`src/rtl/param_decoder.sv`:
```
// Registered binary-to-one-hot decoder: IN-bit digit -> 2**IN-bit vector, captured on en.
// Define DEC_ACTIVE_LOW_EN to make the output one-cold, with an all-ones reset value.
module param_decoder #(
    parameter int unsigned IN = 4
) (
    input  logic                 clk,
    input  logic                 rst_n,
    input  logic                 en,
    input  logic [IN-1:0]        digit,
    output logic [(1<<IN)-1:0]   vector,
    output logic                 vld
);

    localparam int unsigned OUT = 1 << IN;

`ifdef DEC_ACTIVE_LOW_EN
    localparam logic [OUT-1:0] RST_VAL = '1;
`else
    localparam logic [OUT-1:0] RST_VAL = '0;
`endif

    logic [OUT-1:0] onehot;
    logic [OUT-1:0] vector_d, vector_q;
    logic           vld_d, vld_q;

    // Each output line compares against its own index, so the decode scales with IN.
    for (genvar gi = 0; gi < OUT; gi++) begin : g_dec
        assign onehot[gi] = (digit == IN'(gi));
    end

    always_comb begin
        vector_d = vector_q;
        vld_d    = en;
        if (en) begin
`ifdef DEC_ACTIVE_LOW_EN
            vector_d = ~onehot;
`else
            vector_d = onehot;
`endif
        end
    end

    always_ff @(posedge clk) begin
        if (!rst_n) begin
            vector_q <= RST_VAL;
            vld_q    <= 1'b0;
        end else begin
            vector_q <= vector_d;
            vld_q    <= vld_d;
        end
    end

    assign vector = vector_q;
    assign vld    = vld_q;

endmodule

```
`config.mk`:
```
export PLATFORM = asap7
export DESIGN_NAME = param_decoder
export DESIGN_NICKNAME = d
export VERILOG_FILES = /design/src/rtl/param_decoder.sv
export SDC_FILE = /design/constraint.sdc
export NUM_CORES = 1
export LEC_CHECK = 0
export BUFFER_PORTS_ARGS = -buffer_cell BUFx2_ASAP7_75t_R
export CORE_UTILIZATION = 40
export CORNER = TC
export CTS_CLUSTER_SIZE = 28
export DETAILED_ROUTE_END_ITERATION = 12
export PLACE_DENSITY = 0.68
export RECOVER_POWER = 25
export SETUP_SLACK_MARGIN = 10.0
export SLEW_MARGIN = 0
export SYNTH_ARGS = -nofsm -noshare
export SYNTH_HDL_FRONTEND = slang
export SYNTH_SLANG_ARGS = --single-unit
```
`constraint.sdc`:
```
# times in ps, capacitances in fF
create_clock -name clk -period 94 [get_ports clk]
set_input_delay 0 -clock clk [delete_from_list [all_inputs] [get_ports clk]]
set_output_delay 0 -clock clk [all_outputs]
set_load 0.5 [all_outputs]
```
`asap7_excerpts/config.mk`:
```
# Excerpt of asap7/config.mk
# A value set with ?= is a default, which the design's own settings replace.
export DONT_USE_CELLS          = *x1p*_ASAP7* *xp*_ASAP7*
export DONT_USE_CELLS          += SDF* ICG*
export PLACE_DENSITY ?= 0.60
export MIN_ROUTING_LAYER       ?= M2
export MIN_CLK_ROUTING_LAYER   ?= M4
export MAX_ROUTING_LAYER       ?= M7
```
`asap7_excerpts/tech.lef`:
```
# Excerpt of asap7/lef/asap7_tech_1x_201209.lef
LAYER M1
  TYPE ROUTING ;
  DIRECTION VERTICAL ;
  PITCH 0.036 ;
  WIDTH 0.018 ;
END M1
LAYER M2
  TYPE ROUTING ;
  DIRECTION HORIZONTAL ;
  WIDTH 0.018 ;
  PITCH 0.045 0.036 ;
END M2
LAYER M3
  TYPE ROUTING ;
  DIRECTION VERTICAL ;
  PITCH 0.036 ;
  WIDTH 0.018 ;
END M3
LAYER M4
  TYPE ROUTING ;
  DIRECTION HORIZONTAL ;
  PITCH 0.048 ;
  WIDTH 0.024 ;
END M4
LAYER M5
  TYPE ROUTING ;
  DIRECTION VERTICAL ;
  PITCH 0.048 ;
  WIDTH 0.024 ;
END M5
LAYER M6
  TYPE ROUTING ;
  DIRECTION HORIZONTAL ;
  PITCH 0.064 ;
  WIDTH 0.032 ;
END M6
LAYER M7
  TYPE ROUTING ;
  DIRECTION VERTICAL ;
  PITCH 0.064 ;
  WIDTH 0.032 ;
  TYPE ROUTING ;
  DIRECTION VERTICAL ;
END M7
# Excerpt of asap7/lef/asap7sc7p5t_28_R_1x_220121a.lef
SITE asap7sc7p5t
  CLASS CORE ;
  SIZE 0.054 BY 0.270 ;
END asap7sc7p5t
```
`asap7_excerpts/setRC.tcl`:
```
# Excerpt of asap7/setRC.tcl
# Resistance in kohm and capacitance in fF, per um of wire. Final timing uses extracted values instead.
set_layer_rc -layer M2 -resistance 4.62311E-02 -capacitance 1.84542E-01
set_layer_rc -layer M3 -resistance 3.63251E-02 -capacitance 1.53955E-01
set_layer_rc -layer M4 -resistance 2.03083E-02 -capacitance 1.89434E-01
set_layer_rc -layer M5 -resistance 1.93005E-02 -capacitance 1.71593E-01
set_layer_rc -layer M6 -resistance 1.18619E-02 -capacitance 1.76146E-01
set_layer_rc -layer M7 -resistance 1.25311E-02 -capacitance 1.47030E-01
set_wire_rc -signal -resistance 3.23151E-02 -capacitance 1.73323E-01
set_wire_rc -clock -resistance 5.13971E-02 -capacitance 1.44549E-01
```
`asap7_excerpts/cells.lib`:
```
/* Parts of the Liberty data used for synthesis and timing (excerpt, values as in the source). It
   holds, for a selection of cell families, the type with the most instances after synthesis of run
   1. Some cells of the worst setup path after synthesis of run 1 are included. Delay tables are
   given for some arcs of that path, cut to the rows and columns near its slews and loads. Where
   several tables fit an arc's edges, the slowest sets its delay; tables that set no delay on this
   path are left out. The other tables are samples, cut to their first index points. Units and
   nominal conditions, the same in each file, are given once. Everything else is left out. */
/* asap7/lib/NLDM/asap7sc7p5t_AO_RVT_TT_nldm_211120.lib.gz */
library (asap7sc7p5t_AO_RVT_TT_nldm_211120) {
  delay_model : table_lookup;
  capacitive_load_unit (1,ff);
  leakage_power_unit : "1pW";
  time_unit : "1ps";
  voltage_unit : "1V";
  nom_temperature : 25;
  nom_voltage : 0.7;
  operating_conditions (PVT_0P7V_25C) {
    process : 1;
    temperature : 25;
    voltage : 0.7;
  }
  lu_table_template (delay_template_7x7_x1) {
    variable_1 : input_net_transition;
    variable_2 : total_output_net_capacitance;
  }
  power_lut_template (power_template_7x7_x1) {
    variable_1 : input_transition_time;
    variable_2 : total_output_net_capacitance;
  }
  cell (AO32x1_ASAP7_75t_R) {
    area : 0.11664;
    leakage_power () {
      value : 118.948;
    }
    pin (Y) {
      direction : output;
      function : "(A1 * A2 * A3) + (B1 * B2)";
      max_capacitance : 46.08;
      timing () {
        related_pin : "B1";
        timing_sense : positive_unate;
        timing_type : combinational;
        when : "(A1 * A2 * !A3 * B2)";
        cell_rise (delay_template_7x7_x1) {
          index_1 ("10, 20");
          index_2 ("0.72, 1.44");
          values ( \
            "24.3975, 28.3548", \
            "27.4928, 31.416" \
          );
        }
      }
      internal_power () {
        related_pin : "B2";
        when : "(!A1 * !A2 * !A3 * B1)";
        rise_power (power_template_7x7_x1) {
          index_1 ("5, 10, 20");
          index_2 ("0.72, 1.44");
          values ( \
            "0.102733, 0.106459", \
            "0.100209, 0.103892", \
            "0.0963359, 0.0990869" \
          );
        }
      }
    }
    pin (A1) {
      direction : input;
      capacitance : 0.502399;
    }
    pin (A2) {
      direction : input;
      capacitance : 0.416872;
    }
    pin (A3) {
      direction : input;
      capacitance : 0.465327;
    }
    pin (B1) {
      direction : input;
      capacitance : 0.443051;
    }
    pin (B2) {
      direction : input;
      capacitance : 0.401133;
    }
  }
}
/* asap7/lib/NLDM/asap7sc7p5t_INVBUF_RVT_TT_nldm_220122.lib.gz */
library (asap7sc7p5t_INVBUF_RVT_TT_nldm_211120) {
  cell (INVx1_ASAP7_75t_R) {
    area : 0.04374;
    leakage_power () {
      value : 51.1588;
    }
    pin (Y) {
      direction : output;
      function : "!A";
      max_capacitance : 46.08;
    }
    pin (A) {
      direction : input;
      capacitance : 0.619928;
    }
  }
}
/* asap7/lib/NLDM/asap7sc7p5t_SEQ_RVT_TT_nldm_220123.lib */
library (asap7sc7p5t_SEQ_RVT_TT_nldm_220123) {
  lu_table_template (delay_template_7x7) {
    variable_1 : input_net_transition;
    variable_2 : total_output_net_capacitance;
  }
  power_lut_template (passive_power_template_7x1) {
    variable_1 : input_transition_time;
  }
  cell (DFFHQNx1_ASAP7_75t_R) {
    area : 0.2916;
    leakage_power () {
      value : 229.737;
    }
    pin (QN) {
      direction : output;
      function : "IQN";
      max_capacitance : 46.08;
      timing () {
        related_pin : "CLK";
        timing_sense : non_unate;
        timing_type : rising_edge;
        cell_fall (delay_template_7x7) {
          index_1 ("5, 10, 20");
          index_2 ("1.44, 2.88, 5.76");
          values ( \
            "50.6291, 58.9449, 71.3712", \
            "52.3665, 60.6831, 73.1098", \
            "55.6394, 63.9543, 76.3841" \
          );
        }
      }
    }
    pin (CLK) {
      direction : input;
      capacitance : 0.474736;
      internal_power () {
        when : "(!D * !QN)";
        fall_power (passive_power_template_7x1) {
          index_1 ("5, 10");
          values ( \
            "0.573837, 0.570405" \
          );
        }
      }
    }
    pin (D) {
      direction : input;
      capacitance : 0.558822;
    }
    ff (IQN,IQNN) {
      clocked_on : "CLK";
      next_state : "!D";
    }
  }
}
/* asap7/lib/NLDM/asap7sc7p5t_SIMPLE_RVT_TT_nldm_211120.lib.gz */
library (asap7sc7p5t_SIMPLE_RVT_TT_nldm_211120) {
  lu_table_template (delay_template_7x7_x1) {
    variable_1 : input_net_transition;
    variable_2 : total_output_net_capacitance;
  }
  cell (AND3x1_ASAP7_75t_R) {
    area : 0.08748;
    leakage_power () {
      value : 100.76;
    }
    pin (Y) {
      direction : output;
      function : "(A * B * C)";
      max_capacitance : 46.08;
    }
    pin (A) {
      direction : input;
      capacitance : 0.589755;
    }
    pin (B) {
      direction : input;
      capacitance : 0.553015;
    }
    pin (C) {
      direction : input;
      capacitance : 0.55229;
    }
  }
  cell (NOR2x1_ASAP7_75t_R) {
    area : 0.08748;
    leakage_power () {
      value : 82.0628;
    }
    pin (Y) {
      direction : output;
      function : "(!A * !B)";
      max_capacitance : 46.08;
      timing () {
        related_pin : "B";
        timing_sense : negative_unate;
        timing_type : combinational;
        cell_rise (delay_template_7x7_x1) {
          index_1 ("10, 20, 40");
          index_2 ("0.72, 1.44");
          values ( \
            "9.71345, 12.7294", \
            "12.2779, 15.8252", \
            "15.6756, 20.4139" \
          );
        }
      }
    }
    pin (A) {
      direction : input;
      capacitance : 1.00136;
    }
    pin (B) {
      direction : input;
      capacitance : 1.01718;
    }
  }
}
```
**After elaboration in Yosys (flattened, before gate mapping)**

Index checks and enable logic that the tools add are counted.

- Bits in registers: 17
- Bits in latches: 0
- RAM bits: 0
- Bits in read-only memories: 0
- Bits of input ports: 7
- Output and inout bits: 17
- Logic and storage cells: 18
- Memories kept: 0

- Add/sub/neg operators: 0
- $mul: 0
- Divide/modulo/power cells: 0
- Order comparisons: 0
- Eq/ne operators: 15
- Shift operators: 0
- Muxes and demuxes: 0
- Bitwise gates (word level): 0
- Reduce and logical (&&, ||, !) cells: 1

Operators by type and width:

| operator | count |
|---|---|
| 4-bit == test, second input constant | 8 |
| 4-bit by 3-bit == test with 1-bit output, second input constant | 4 |
| 4-bit by 2-bit == test with 1-bit output, second input constant | 2 |
| 4-bit by 1-bit == test with 1-bit output, second input constant | 1 |
| 4-bit logical NOT | 1 |

**Depth between registers and ports, before layout**

Gate-level depths: netlist of run 1.

- Depth in word-level cells: 1
- Depth in mapped cells: 3
- Mapped depth without buffers: 3

**Worst setup path after synthesis of run 1**

OpenSTA, ideal clock, no wires.

- Kind: reg-to-reg
- From: register vector[10] (netlist name)
- To: register vector_q[10], in the netlist vector[10]
- Library setup time: 20.5 ps
- Arrival time: 86.5 ps
- Required time: 73.5 ps
- Slack: -13.0 ps
- Cell stages (with the launch flop): 3
- Path buffers: 0
- Period minus slack after synthesis: 107.0 ps
- Path through: DFFHQNx1 -> NOR2x1 -> AO32x1

RTL lines:

| what | line | text |
|---|---|---|
| end signal: assignment | 48 | `vector_q <= vector_d;` |
| end: declaration | 23 | `logic [OUT-1:0] vector_d, vector_q;` |

**Final worst setup path of run 1**

- From: register vector_q[7], in the netlist vector[7]
- To: output vector[7]

RTL lines:

| what | line | text |
|---|---|---|
| end: declaration | 10 | `output logic [(1<<IN)-1:0] vector,` |

No word-level cell between the ends.

**Cells and area after synthesis of run 1, for the excerpt's cell types**

Instances and area:

| cell type | count | area of all instances (um^2) |
|---|---|---|
| INVx1 | 22 | 0.962 |
| DFFHQNx1 | 17 | 4.957 |
| AO32x1 | 12 | 1.400 |
| AND3x1 | 6 | 0.525 |
| NOR2x1 | 4 | 0.350 |
| other types (5) | 11 | 1.239 |
| total | 72 | 9.433 |

**Slew, load and delay along the worst setup path after synthesis of run 1**

OpenSTA, ideal clock, no wires.

- Kind: reg-to-reg
- Launch clock arrival: 0.0 ps

Arc by arc:

| cell type | pins | transitions | slew at the input (ps) | load capacitance (fF) | arc delay (ps) | arrival at the output (ps) |
|---|---|---|---|---|---|---|
| DFFHQNx1 | CLK->QN | rise->fall | 0.0 | 1.63 | 50.0 | 50.0 |
| NOR2x1 | B->Y | fall->rise | 26.3 | 0.44 | 11.8 | 61.9 |
| AO32x1 | B1->Y | rise->rise | 13.7 | 0.56 | 24.7 | 86.5 |

- Arrival time: 86.5 ps
- Required time: 73.5 ps
- Slack: -13.0 ps

==> results of run 1 <==
-- layout make-up --
class                      instances  area, µm²  area share [%]
clock buffer                       4     0.4228           3.011
tap                               34     0.9914           7.061
sequential                        17      4.957           35.31
inverter                          22     0.9623           6.854
multi-input combinational         29      3.076           21.91
timing repair buffer              43      3.630           25.86
-- worst max-delay path: cells and delay by family (launching register included) --
kind / cells / cell delay [ps]
buffers and inverters: 3 / 47
DFF: 1 / 54
-- final timing paths --
kind | to | start | slack, ps
worst max-delay path | vector[7] | vector[7] | -51
worst min-delay path | vector[0] | rst_n | 3
worst max register to register | vector[2] | vector[2] | -29
worst min register to register | vector[1] | vector[1] | 68
-- flip-flops by register name, summed over array words and instances, names as in the netlist --
| signal | cells |
|---|---|
| vld | 1 |
| vector | 16 |
-- logic make-up after synthesis --
group / count (synthesis) / share of synthesized area (%)
flops: 17 / 52.55
buf+inv: 26 / 14.84
simple gates: 13 / 12.21
compound gates: 16 / 20.40
-- placed cells by master, fill, tap and decap left out --
master,netlist,routed
BUFx10_ASAP7_75t_R,0,1
BUFx2_ASAP7_75t_R,2,16
AO32x1_ASAP7_75t_R,12,12
BUFx3_ASAP7_75t_R,0,29
AND3x1_ASAP7_75t_R,6,6
INVx1_ASAP7_75t_R,22,22
AND2x2_ASAP7_75t_R,2,2
AND3x2_ASAP7_75t_R,1,1
DFFHQNx1_ASAP7_75t_R,17,17
AO32x2_ASAP7_75t_R,4,4
BUFx6f_ASAP7_75t_R,2,1
NOR2x1_ASAP7_75t_R,4,4
-- report_power, final --
group / total, µW / switching, µW / internal [µW] / leakage, µW
combinational: 44.6 / 21.1 / 23.4 / 0.0100
clock: 144 / 66.9 / 77.4 / 0.000512
sequential: 218 / 1.13 / 217 / 0.00374
total: 407 / 89.1 / 318 / 0.0143
-- repair_timing --
item | CTS | global route
setup endpoints to repair | 33 | 33
hold buffers | 6 | 0
gates resized for setup | 17 | 0
setup buffers | 4 | 0
pin swaps | 1 | 3
hold endpoints to repair | 12 | 0
-- per-layer routing --
layer  GRT usage (%)  up-vias  wire length [µm]  share of wire [%]
M6                 0        0                 0                  0
M4             2.916       11                16                8.6
M5             2.364        0                 9                4.8
M7                 0        -                 0                  0
M1                 -      330                 -                  -
M3             9.103       46                78                 42
M2             11.43      394                83                 45
-- stage by stage --
stage / hold WS [ps] / utilization [%] / power, µW
5_1_grt: 1.855 / 63.65 / 416.9
2_1_floorplan: 18.76 / - / 250.6
4_1_cts: 2.364 / 63.71 / 409.2
6_report: 2.579 / 63.65 / 406.9
3_5_place_dp: 49.20 / 57.11 / 265.9
3_3_place_gp: 48.96 / 57.11 / 265.8
==> impl_metrics.prom, run 1 <==
# TYPE chip_impl_metric gauge
chip_impl_metric{name="rows",unit=""} 17
chip_impl_metric{name="final-max-slew-violation-count",unit=""} 0
chip_impl_metric{name="cts_made_buffers",unit=""} 3
chip_impl_metric{name="critPathArrivalTime",unit="ps"} 145
chip_impl_metric{name="design.die.area",unit="µm²"} 47.00
chip_impl_metric{name="die_x",unit="µm"} 6.856
chip_impl_metric{name="post_synth_num_cell_types",unit=""} 10
chip_impl_metric{name="layout.filler_cells",unit=""} 126
chip_impl_metric{name="clock_skew",unit="ps"} 0
chip_impl_info{name="rsz_0062_raised_after_global_routing",value="yes"} 1
chip_impl_info{name="class_of_the_tightest_hold_or_removal_check",value="in -> reg"} 1
chip_impl_metric{name="setup_slack",unit="ps"} -51.02
chip_impl_info{name="postSynth.topFlopCell",value="DFFHQNx1_ASAP7_75t_R"} 1
chip_impl_metric{name="dp.cells",unit=""} 135
chip_impl_info{name="clock_tree.root_cell",value="BUFx2_ASAP7_75t_R"} 1
chip_impl_metric{name="area_growth_syn_to_layout",unit="%"} 48.84
chip_impl_metric{name="synth_largest_type_area_fraction",unit="%"} 52.55
chip_impl_metric{name="whs_path_depth",unit=""} 3
chip_impl_metric{name="max_cap_violations",unit=""} 0
chip_impl_info{name="tritoncts_clock_tree",value="built"} 1
chip_impl_metric{name="max_slew_margin",unit="%"} 88.55
chip_impl_metric{name="route.final.wire_length",unit="µm"} 186
chip_impl_info{name="outcome",value="finished, violations left"} 1
chip_impl_info{name="post-synth-top-count-cell",value="INVx1_ASAP7_75t_R"} 1
chip_impl_metric{name="post_layout_nonfiller_instances",unit=""} 149
chip_impl_metric{name="finish.instance_area",unit="µm²"} 14.04
chip_impl_metric{name="die_y",unit="µm"} 6.856
chip_impl_metric{name="detailedPlacementHpwl",unit="µm"} 139.3
chip_impl_info{name="crit_path_frequent_cell",value="BUFx3_ASAP7_75t_R"} 1
chip_impl_metric{name="via_per_inst",unit=""} 5.242
chip_impl_metric{name="grt_max_degree",unit=""} 13
chip_impl_metric{name="grt_remaining_overflow",unit=""} 0
chip_impl_info{name="critical_path.endpoint_type",value="output pin"} 1
chip_impl_metric{name="grt_first_pass_wirelength",unit="µm"} 327
chip_impl_metric{name="final_antenna_net_count",unit=""} 0
chip_impl_metric{name="timing_worst_slew_pin_value",unit="ps"} 36.65
chip_impl_info{name="synth_top_cells_by_area",value="DFFHQNx1_ASAP7_75t_R (53%), AO32x1_ASAP7_75t_R (15%), INVx1_ASAP7_75t_R (10%)"} 1
chip_impl_metric{name="n_antenna_cell",unit=""} 0
chip_impl_metric{name="synth_sequential_area_ratio",unit="%"} 52.55
chip_impl_metric{name="drt_pass1_iterations",unit=""} 2
chip_impl_info{name="synth_commonest_cells",value="INVx1_ASAP7_75t_R (22), DFFHQNx1_ASAP7_75t_R (17), AO32x1_ASAP7_75t_R (12)"} 1
chip_impl_metric{name="drc_errors",unit=""} 0
chip_impl_metric{name="finalCriticalPeriod",unit="ps"} 145.0
chip_impl_metric{name="total_negative_slack",unit="ps"} -876.2
chip_impl_metric{name="dr_total_vias",unit=""} 781
chip_impl_metric{name="worst_r2r_path_depth",unit=""} 3
chip_impl_metric{name="placement.cell_area",unit="µm²"} 12.60
chip_impl_metric{name="drt_iter0_drc",unit=""} 13
chip_impl_metric{name="leakagePower",unit="µW"} 0.01428
chip_impl_metric{name="final_hold_viol_count",unit=""} 0
chip_impl_metric{name="post_synth_inst_count",unit=""} 72
chip_impl_info{name="crit_path_cell_trace",value="INVx1 > BUFx3 > BUFx3"} 1
chip_impl_metric{name="fp.coreArea",unit="µm²"} 22.06
chip_impl_metric{name="port_buffers",unit=""} 23
chip_impl_metric{name="vdd_drop_max",unit="µV"} 8997
chip_impl_metric{name="initial_utilization",unit="%"} 42.76
chip_impl_metric{name="ioPinCount",unit=""} 24
chip_impl_metric{name="mappedNetlistNets",unit=""} 79
chip_impl_metric{name="clock_sink_count",unit=""} 17
chip_impl_info{name="worst-setup-path-type",value="reg -> out"} 1
chip_impl_metric{name="cp_slowest_stage_delay",unit="ps"} 54
chip_impl_metric{name="avgSynthCellArea",unit="µm²"} 0.1310
chip_impl_metric{name="groute.usage.overall",unit="%"} 5.225
chip_impl_metric{name="timing.final.setup_violations",unit=""} 33
chip_impl_metric{name="preCtsSetupSlack",unit="ps"} -21.37
chip_impl_metric{name="vias_in_the_first_global_route",unit=""} 787
chip_impl_info{name="failed_checks",value="negative setup slack"} 1
chip_impl_metric{name="wl_per_cell",unit="µm"} 1.248
chip_impl_info{name="setup.worst_path.start_class",value="register"} 1
chip_impl_metric{name="post-route-period-util",unit="%"} 154.3
chip_impl_metric{name="gp_congestion",unit=""} 0.4978
chip_impl_metric{name="cp_max_fo",unit=""} 2
chip_impl_metric{name="critical_path_required",unit="ps"} 94
chip_impl_metric{name="synth.cell_area",unit="µm²"} 9.433
chip_impl_metric{name="insertion_delay",unit="ps"} 44
chip_impl_metric{name="maxClockFrequency",unit="GHz"} 6.896
chip_impl_metric{name="cts_max_path_buffers",unit=""} 2
chip_impl_metric{name="postSynthRegisterBits",unit=""} 17
chip_impl_info{name="synth_top_area_cell",value="DFFHQNx1_ASAP7_75t_R"} 1
chip_impl_metric{name="nNetsFinal",unit=""} 123
chip_impl_metric{name="synth_async_sr_flop_share",unit="%"} 0
chip_impl_metric{name="yosys_warnings",unit=""} 1
chip_impl_metric{name="cts-htree-levels",unit=""} 1
chip_impl_metric{name="power.density",unit="nW/µm²"} 28980
chip_impl_info{name="max_stage_delay_cell_worst_path",value="DFFHQNx1_ASAP7_75t_R"} 1
chip_impl_metric{name="clkTransAtPathRegs",unit="ps"} 31
chip_impl_metric{name="post_route_cells_drive_above_1_share",unit="%"} 46.96
Power figures use the tool's default switching activity.
==> run 2, diff against run 1 <==
- CTS_BUF_LIST: default -> BUFx8_ASAP7_75t_R BUFx16f_ASAP7_75t_R
==> run 2 against run 1 <==
The run still ends with negative setup slack unresolved. Flip-flop and latch count did not move. Final cell count shrank 4.0%. Worst setup slack improved by 4.8 ps. Critical path depth stayed put. Critical path type unchanged. Critical endpoint unchanged.
==> impl_metrics.prom, run 2 (synthesis gave the netlist of run 1 again) <==
# TYPE chip_impl_metric gauge
chip_impl_info{name="outcome",value="finished, violations left"} 1
chip_impl_info{name="failed_checks",value="negative setup slack"} 1
chip_impl_info{name="crit_start",value="vector[7]"} 1
chip_impl_metric{name="leakagePower",unit="µW"} 0.01410
chip_impl_metric{name="final-max-slew-violation-count",unit=""} 0
chip_impl_metric{name="power.density",unit="nW/µm²"} 32300
chip_impl_metric{name="timing.final.setup_violations",unit=""} 33
chip_impl_metric{name="final_hold_viol_count",unit=""} 0
chip_impl_metric{name="grt_first_pass_wirelength",unit="µm"} 312
chip_impl_metric{name="layout.filler_cells",unit=""} 129
chip_impl_metric{name="post_route_cells_drive_above_1_share",unit="%"} 44.04
chip_impl_metric{name="dp.cells",unit=""} 135
chip_impl_metric{name="power_frac_seq",unit="%"} 49.7
chip_impl_metric{name="via_per_inst",unit=""} 5.084
chip_impl_metric{name="cts-htree-levels",unit=""} 1
chip_impl_metric{name="cp_slowest_stage_delay",unit="ps"} 50
chip_impl_info{name="startpoint_of_the_worst_hold_path",value="digit[2]"} 1
chip_impl_metric{name="p_int",unit="µW"} 351.6
chip_impl_metric{name="design.die.area",unit="µm²"} 47.00
chip_impl_metric{name="n_antenna_cell",unit=""} 0
chip_impl_info{name="crit_path_cell_trace",value="INVx1 > BUFx3 > BUFx3"} 1
chip_impl_info{name="setup.worst_path.start_class",value="register"} 1
chip_impl_info{name="max_stage_delay_cell_worst_path",value="DFFHQNx1_ASAP7_75t_R"} 1
chip_impl_metric{name="total_negative_slack",unit="ps"} -743.4
chip_impl_metric{name="placement.cell_area",unit="µm²"} 12.60
chip_impl_metric{name="holdBufCountCts",unit=""} 0
chip_impl_metric{name="timing_worst_slew_pin_value",unit="ps"} 34.15
chip_impl_metric{name="clkTransAtPathRegs",unit="ps"} 14
chip_impl_metric{name="vias_in_the_first_global_route",unit=""} 763
chip_impl_metric{name="insertion_delay",unit="ps"} 44
chip_impl_metric{name="clock_skew",unit="ps"} 0
chip_impl_metric{name="final_antenna_net_count",unit=""} 0
chip_impl_metric{name="area_growth_syn_to_layout",unit="%"} 45.91
chip_impl_metric{name="detailedPlacementHpwl",unit="µm"} 139.3
chip_impl_metric{name="vdd_drop_max",unit="µV"} 16490
chip_impl_metric{name="maxClockFrequency",unit="GHz"} 7.134
chip_impl_metric{name="port_buffers",unit=""} 23
chip_impl_metric{name="cts_max_path_buffers",unit=""} 2
chip_impl_metric{name="grt_remaining_overflow",unit=""} 0
chip_impl_metric{name="clock_sink_count",unit=""} 17
chip_impl_metric{name="max_cap_violations",unit=""} 0
chip_impl_metric{name="setup_slack",unit="ps"} -46.18
chip_impl_metric{name="p_sw_share",unit="%"} 20.92
chip_impl_info{name="tritoncts_clock_tree",value="built"} 1
chip_impl_metric{name="post_layout_nonfiller_instances",unit=""} 143
chip_impl_info{name="crit_path_frequent_cell",value="BUFx3_ASAP7_75t_R"} 1
chip_impl_metric{name="critPathArrivalTime",unit="ps"} 140
chip_impl_metric{name="route.final.wire_length",unit="µm"} 176
chip_impl_info{name="rsz_0062_raised_after_global_routing",value="yes"} 1
chip_impl_metric{name="rows",unit=""} 17
chip_impl_metric{name="initial_utilization",unit="%"} 42.76
chip_impl_metric{name="dr_total_vias",unit=""} 727
chip_impl_metric{name="cp_max_fo",unit=""} 2
chip_impl_metric{name="part_of_the_power_in_the_clock_network",unit="%"} 41.2
chip_impl_info{name="most_common_cell_after_layout_fill_and_taps_aside",value="BUFx3_ASAP7_75t_R"} 1
chip_impl_metric{name="fp.coreArea",unit="µm²"} 22.06
chip_impl_info{name="worst-setup-path-type",value="reg -> out"} 1
chip_impl_info{name="worstReg2RegStart",value="vector[2]"} 1
chip_impl_metric{name="drt_pass1_iterations",unit=""} 3
chip_impl_metric{name="finalCriticalPeriod",unit="ps"} 140.2
chip_impl_metric{name="critical_path_required",unit="ps"} 94
chip_impl_metric{name="max_slew_margin",unit="%"} 89.33
chip_impl_info{name="clock_tree.root_cell",value="BUFx8_ASAP7_75t_R"} 1
chip_impl_metric{name="gp_congestion",unit=""} 0.4978
chip_impl_metric{name="finish.instance_area",unit="µm²"} 13.76
chip_impl_metric{name="drc_errors",unit=""} 0
chip_impl_metric{name="wl_per_cell",unit="µm"} 1.231
chip_impl_metric{name="pwr-share-comb",unit="%"} 9.1
chip_impl_metric{name="groute.usage.overall",unit="%"} 5.060
chip_impl_metric{name="post-route-period-util",unit="%"} 149.1
chip_impl_metric{name="die_x",unit="µm"} 6.856
chip_impl_info{name="critical_path.endpoint_type",value="output pin"} 1
chip_impl_metric{name="die_y",unit="µm"} 6.856
chip_impl_metric{name="cts_made_buffers",unit=""} 3
chip_impl_metric{name="grt_max_degree",unit=""} 13
chip_impl_metric{name="flip_flop_count_of_the_largest_register_after_layout",unit=""} 16
chip_impl_info{name="layout_common_cells",value="BUFx3_ASAP7_75t_R (29), INVx1_ASAP7_75t_R (22), DFFHQNx1_ASAP7_75t_R (17)"} 1
chip_impl_metric{name="hold-worst-slack",unit="ps"} 1.427
chip_impl_metric{name="netSwitchingPower",unit="µW"} 93.03
chip_impl_metric{name="ioPinCount",unit=""} 24
chip_impl_metric{name="nNetsFinal",unit=""} 117
chip_impl_info{name="class_of_the_tightest_hold_or_removal_check",value="in -> reg"} 1
chip_impl_metric{name="drt_iter0_drc",unit=""} 10
-- run 2: power by group through the flow --
stage,Clock [µW],Combinational [µW],Sequential [µW]
finish,183,40.3,221
CTS,184,40.9,221
global placement,0,38.2,228
detailed placement,0,38.2,228
global route,190,42.6,221
floorplan,0,23.0,228
-- run 2: path summary, 6_finish.rpt --
path	end	slack (ps)	cells past startpoint
min	vector[4]	1	3
max reg2reg	vector[2]	-25	3
max	vector[7]	-46	3
min reg2reg	vector[1]	69	2
-- run 2: area by class of cell --
type	count	area (µm²)	share of cell area, %
inverters	22	0.9623	6.992
well taps	34	0.9914	7.203
multi-input cells	29	3.076	22.35
flip-flops and latches	17	4.957	36.02
repair buffers	37	3.193	23.20
clock inverters	1	0.05832	0.4237
clock buffers	3	0.5249	3.814
-- run 2: worst max-delay path: cells and delay by family, from the launching register on --
kind | cells | cell delay (ps)
buffers and inverters | 3 | 46
flip-flops | 1 | 50
-- run 2: timing repair --
item,in CTS,in global routing
gates resized for setup,17,0
setup buffers,4,0
pin swaps,2,1
endpoints found under the setup margin,33,33
-- run 2: stage by stage --
step	util [%]	total power (µW)	worst slack [ps]
2_1_floorplan	-	250.6	-12.51
3_3_place_gp	57.11	265.8	-20.50
3_5_place_dp	57.11	265.9	-21.37
4_1_cts	62.46	446.6	-46.67
5_1_grt	62.39	454.3	-49.84
6_report	62.39	444.6	-46.18
-- run 2: layer usage --
layer | wire, µm | global-route usage (%) | up-vias
M1 | - | - | 318
M2 | 81 | 11.51 | 357
M3 | 72 | 8.448 | 40
M4 | 13 | 2.316 | 12
M5 | 9 | 2.802 | 0
M6 | 0 | 0 | 0
M7 | 0 | 0 | -
==> run 3, diff against run 2 <==
- CORE_ASPECT_RATIO: default -> 0.8
==> run 3 against run 2 <==
The flow finishes with violations (negative hold slack, negative setup slack). Register-to-register slack is essentially flat. Final cell count shrank 2.8%. Count of clock-buffer cells in the layout did not move. Design area fell by 1.4%. First-iteration DRC count rose to 2.6 times the previous value. Clock skew did not move. Core utilization is 0.33 points lower. Critical path type unchanged. Largest cell class unchanged. Largest power group unchanged.
==> impl_metrics.prom, run 3 (synthesis gave the netlist of run 1 again) <==
# TYPE chip_impl_metric gauge
chip_impl_info{name="most_common_cell_after_layout_fill_and_taps_aside",value="BUFx3_ASAP7_75t_R"} 1
chip_impl_metric{name="post-route-period-util",unit="%"} 149.9
chip_impl_metric{name="critPathArrivalTime",unit="ps"} 141
chip_impl_metric{name="fp.coreArea",unit="µm²"} 21.87
chip_impl_metric{name="preCtsSetupSlack",unit="ps"} -27.02
chip_impl_metric{name="route.final.wire_length",unit="µm"} 180
chip_impl_metric{name="cts-htree-levels",unit=""} 1
chip_impl_info{name="clock_tree.root_cell",value="BUFx8_ASAP7_75t_R"} 1
chip_impl_info{name="class_of_the_tightest_hold_or_removal_check",value="in -> reg"} 1
chip_impl_metric{name="vias_in_the_first_global_route",unit=""} 769
chip_impl_metric{name="final_antenna_net_count",unit=""} 0
chip_impl_metric{name="ioPinCount",unit=""} 24
chip_impl_metric{name="port_buffers",unit=""} 23
chip_impl_metric{name="die_x",unit="µm"} 7.429
chip_impl_metric{name="n_antenna_cell",unit=""} 0
chip_impl_metric{name="whs_path_depth",unit=""} 3
chip_impl_metric{name="max_slew_margin",unit="%"} 77.90
chip_impl_metric{name="finalCriticalPeriod",unit="ps"} 140.9
chip_impl_metric{name="gp_congestion",unit=""} 0.4883
chip_impl_metric{name="worst_r2r_path_depth",unit=""} 3
chip_impl_metric{name="grt_max_degree",unit=""} 13
chip_impl_metric{name="dp.cells",unit=""} 130
chip_impl_metric{name="final_hold_viol_count",unit=""} 1
chip_impl_metric{name="dr_total_vias",unit=""} 763
chip_impl_metric{name="cts_max_path_buffers",unit=""} 2
chip_impl_metric{name="total_negative_slack",unit="ps"} -772.5
chip_impl_metric{name="cp_max_fo",unit=""} 2
chip_impl_metric{name="groute.usage.overall",unit="%"} 5.276
chip_impl_metric{name="maxClockFrequency",unit="GHz"} 7.096
chip_impl_metric{name="drt_pass1_iterations",unit=""} 4
chip_impl_metric{name="hold-worst-slack",unit="ps"} -0.2061
chip_impl_metric{name="holdBufCountCts",unit=""} 0
chip_impl_metric{name="timing.final.setup_violations",unit=""} 33
chip_impl_info{name="outcome",value="finished, violations left"} 1
chip_impl_metric{name="post_route_cells_drive_above_1_share",unit="%"} 43.12
chip_impl_metric{name="critical_path_required",unit="ps"} 94
chip_impl_info{name="critical_path.endpoint_type",value="output pin"} 1
chip_impl_metric{name="drt_iter0_drc",unit=""} 26
chip_impl_metric{name="post_layout_nonfiller_instances",unit=""} 139
chip_impl_metric{name="power",unit="µW"} 440.0
chip_impl_metric{name="wl_per_cell",unit="µm"} 1.295
chip_impl_metric{name="flip_flop_count_of_the_largest_register_after_layout",unit=""} 16
chip_impl_info{name="layout_common_cells",value="BUFx3_ASAP7_75t_R (30), INVx1_ASAP7_75t_R (23), DFFHQNx1_ASAP7_75t_R (17)"} 1
chip_impl_metric{name="clock_skew",unit="ps"} 0
chip_impl_info{name="tritoncts_clock_tree",value="built"} 1
chip_impl_metric{name="power.density",unit="nW/µm²"} 32410
chip_impl_metric{name="detailedPlacementHpwl",unit="µm"} 138.8
chip_impl_metric{name="vdd_drop_max",unit="µV"} 20730
chip_impl_metric{name="timing_worst_slew_pin_value",unit="ps"} 70.71
chip_impl_metric{name="setup_slack",unit="ps"} -46.92
chip_impl_metric{name="rows",unit=""} 15
chip_impl_metric{name="grt_first_pass_wirelength",unit="µm"} 319
chip_impl_metric{name="die_y",unit="µm"} 6.343
chip_impl_metric{name="leakagePower",unit="µW"} 0.01415
chip_impl_metric{name="area_growth_syn_to_layout",unit="%"} 43.90
chip_impl_metric{name="max_cap_violations",unit=""} 0
chip_impl_metric{name="final-max-slew-violation-count",unit=""} 0
chip_impl_metric{name="initial_utilization",unit="%"} 43.13
chip_impl_metric{name="drc_errors",unit=""} 0
chip_impl_metric{name="via_per_inst",unit=""} 5.489
chip_impl_metric{name="grt_remaining_overflow",unit=""} 0
chip_impl_info{name="failed_checks",value="negative hold slack, negative setup slack"} 1
chip_impl_info{name="setup.worst_path.start_class",value="register"} 1
chip_impl_metric{name="cts_made_buffers",unit=""} 3
chip_impl_info{name="rsz_0062_raised_after_global_routing",value="yes"} 1
chip_impl_metric{name="design.die.area",unit="µm²"} 47.12
chip_impl_info{name="worst-setup-path-type",value="reg -> out"} 1
chip_impl_metric{name="clkTransAtPathRegs",unit="ps"} 14
chip_impl_metric{name="insertion_delay",unit="ps"} 44
chip_impl_metric{name="nNetsFinal",unit=""} 117
chip_impl_metric{name="clock_sink_count",unit=""} 17
==> run 3: cell types whose count changed in the layout (fill, tap and decap cells not counted) <==
| cell | before | now |
|---|---|---|
| BUFx3_ASAP7_75t_R | 29 | 30 |
| BUFx6f_ASAP7_75t_R | 1 | 0 |
| INVx1_ASAP7_75t_R | 22 | 23 |
| INVx2_ASAP7_75t_R | 1 | 0 |
==> run 3: repair_timing <==
item / in CTS / in global routing
setup buffers: 4 / 1
pin swaps: 4 / 0
hold endpoints to repair: 0 / 0
setup endpoints to repair: 33 / 33
cloned: 0 / 0
gates resized for setup: 17 / 0
==> run 3: where the power goes <==
part	total, µW	switching [µW]	leakage [µW]	internal, µW
logic	38.1	19.5	0.00967	18.6
registers	221	1.14	0.00374	220
clock network	181	70.2	0.000742	110
total	440	90.9	0.0142	349
==> run 3: metrics by stage <==
step                area (µm²)  utilization, %  hold slack, ps
floorplan                9.433               -           18.76
global placement         12.33           56.40           48.77
detailed placement       12.33           56.40           48.83
CTS                      13.50           61.73           1.003
global route             13.57           62.07           2.609
finish                   13.57           62.07         -0.2061
==> run 3: area by class of cell <==
cell class,instances,area (µm²)
Multi-Input combinational cell,29,3.076
Timing Repair Buffer,37,3.135
Fill cell,133,8.296
Clock inverter,1,0.04374
Inverter,22,0.9623
Clock buffer,3,0.5249
Sequential cell,17,4.957
Tap cell,30,0.8748
==> run 3: per-layer routing <==
metal	up-vias	routed length [µm]	track usage [%]
M5	0	16	3.454
M4	18	14	2.744
M2	383	68	9.946
M7	-	0	0
M3	44	82	9.940
M1	318	-	-
M6	0	0	0
==> run 3: worst paths after layout <==
| check | slack (ps) | from | end |
|---|---|---|---|
| hold / removal | -0.2 | digit[2] | vector[12] |
| setup / recovery | -47 | vector[11] | vector[11] |
| setup reg to reg | -26 | vector[14] | vector[14] |
| hold reg to reg | 69 | vector[8] | vector[8] |
==> run 3: critical path, cell delays in order (launching register included) <==
cell                  delay [ps]
DFFHQNx1_ASAP7_75t_R          50
INVx1_ASAP7_75t_R             12
BUFx3_ASAP7_75t_R             19
BUFx3_ASAP7_75t_R             16
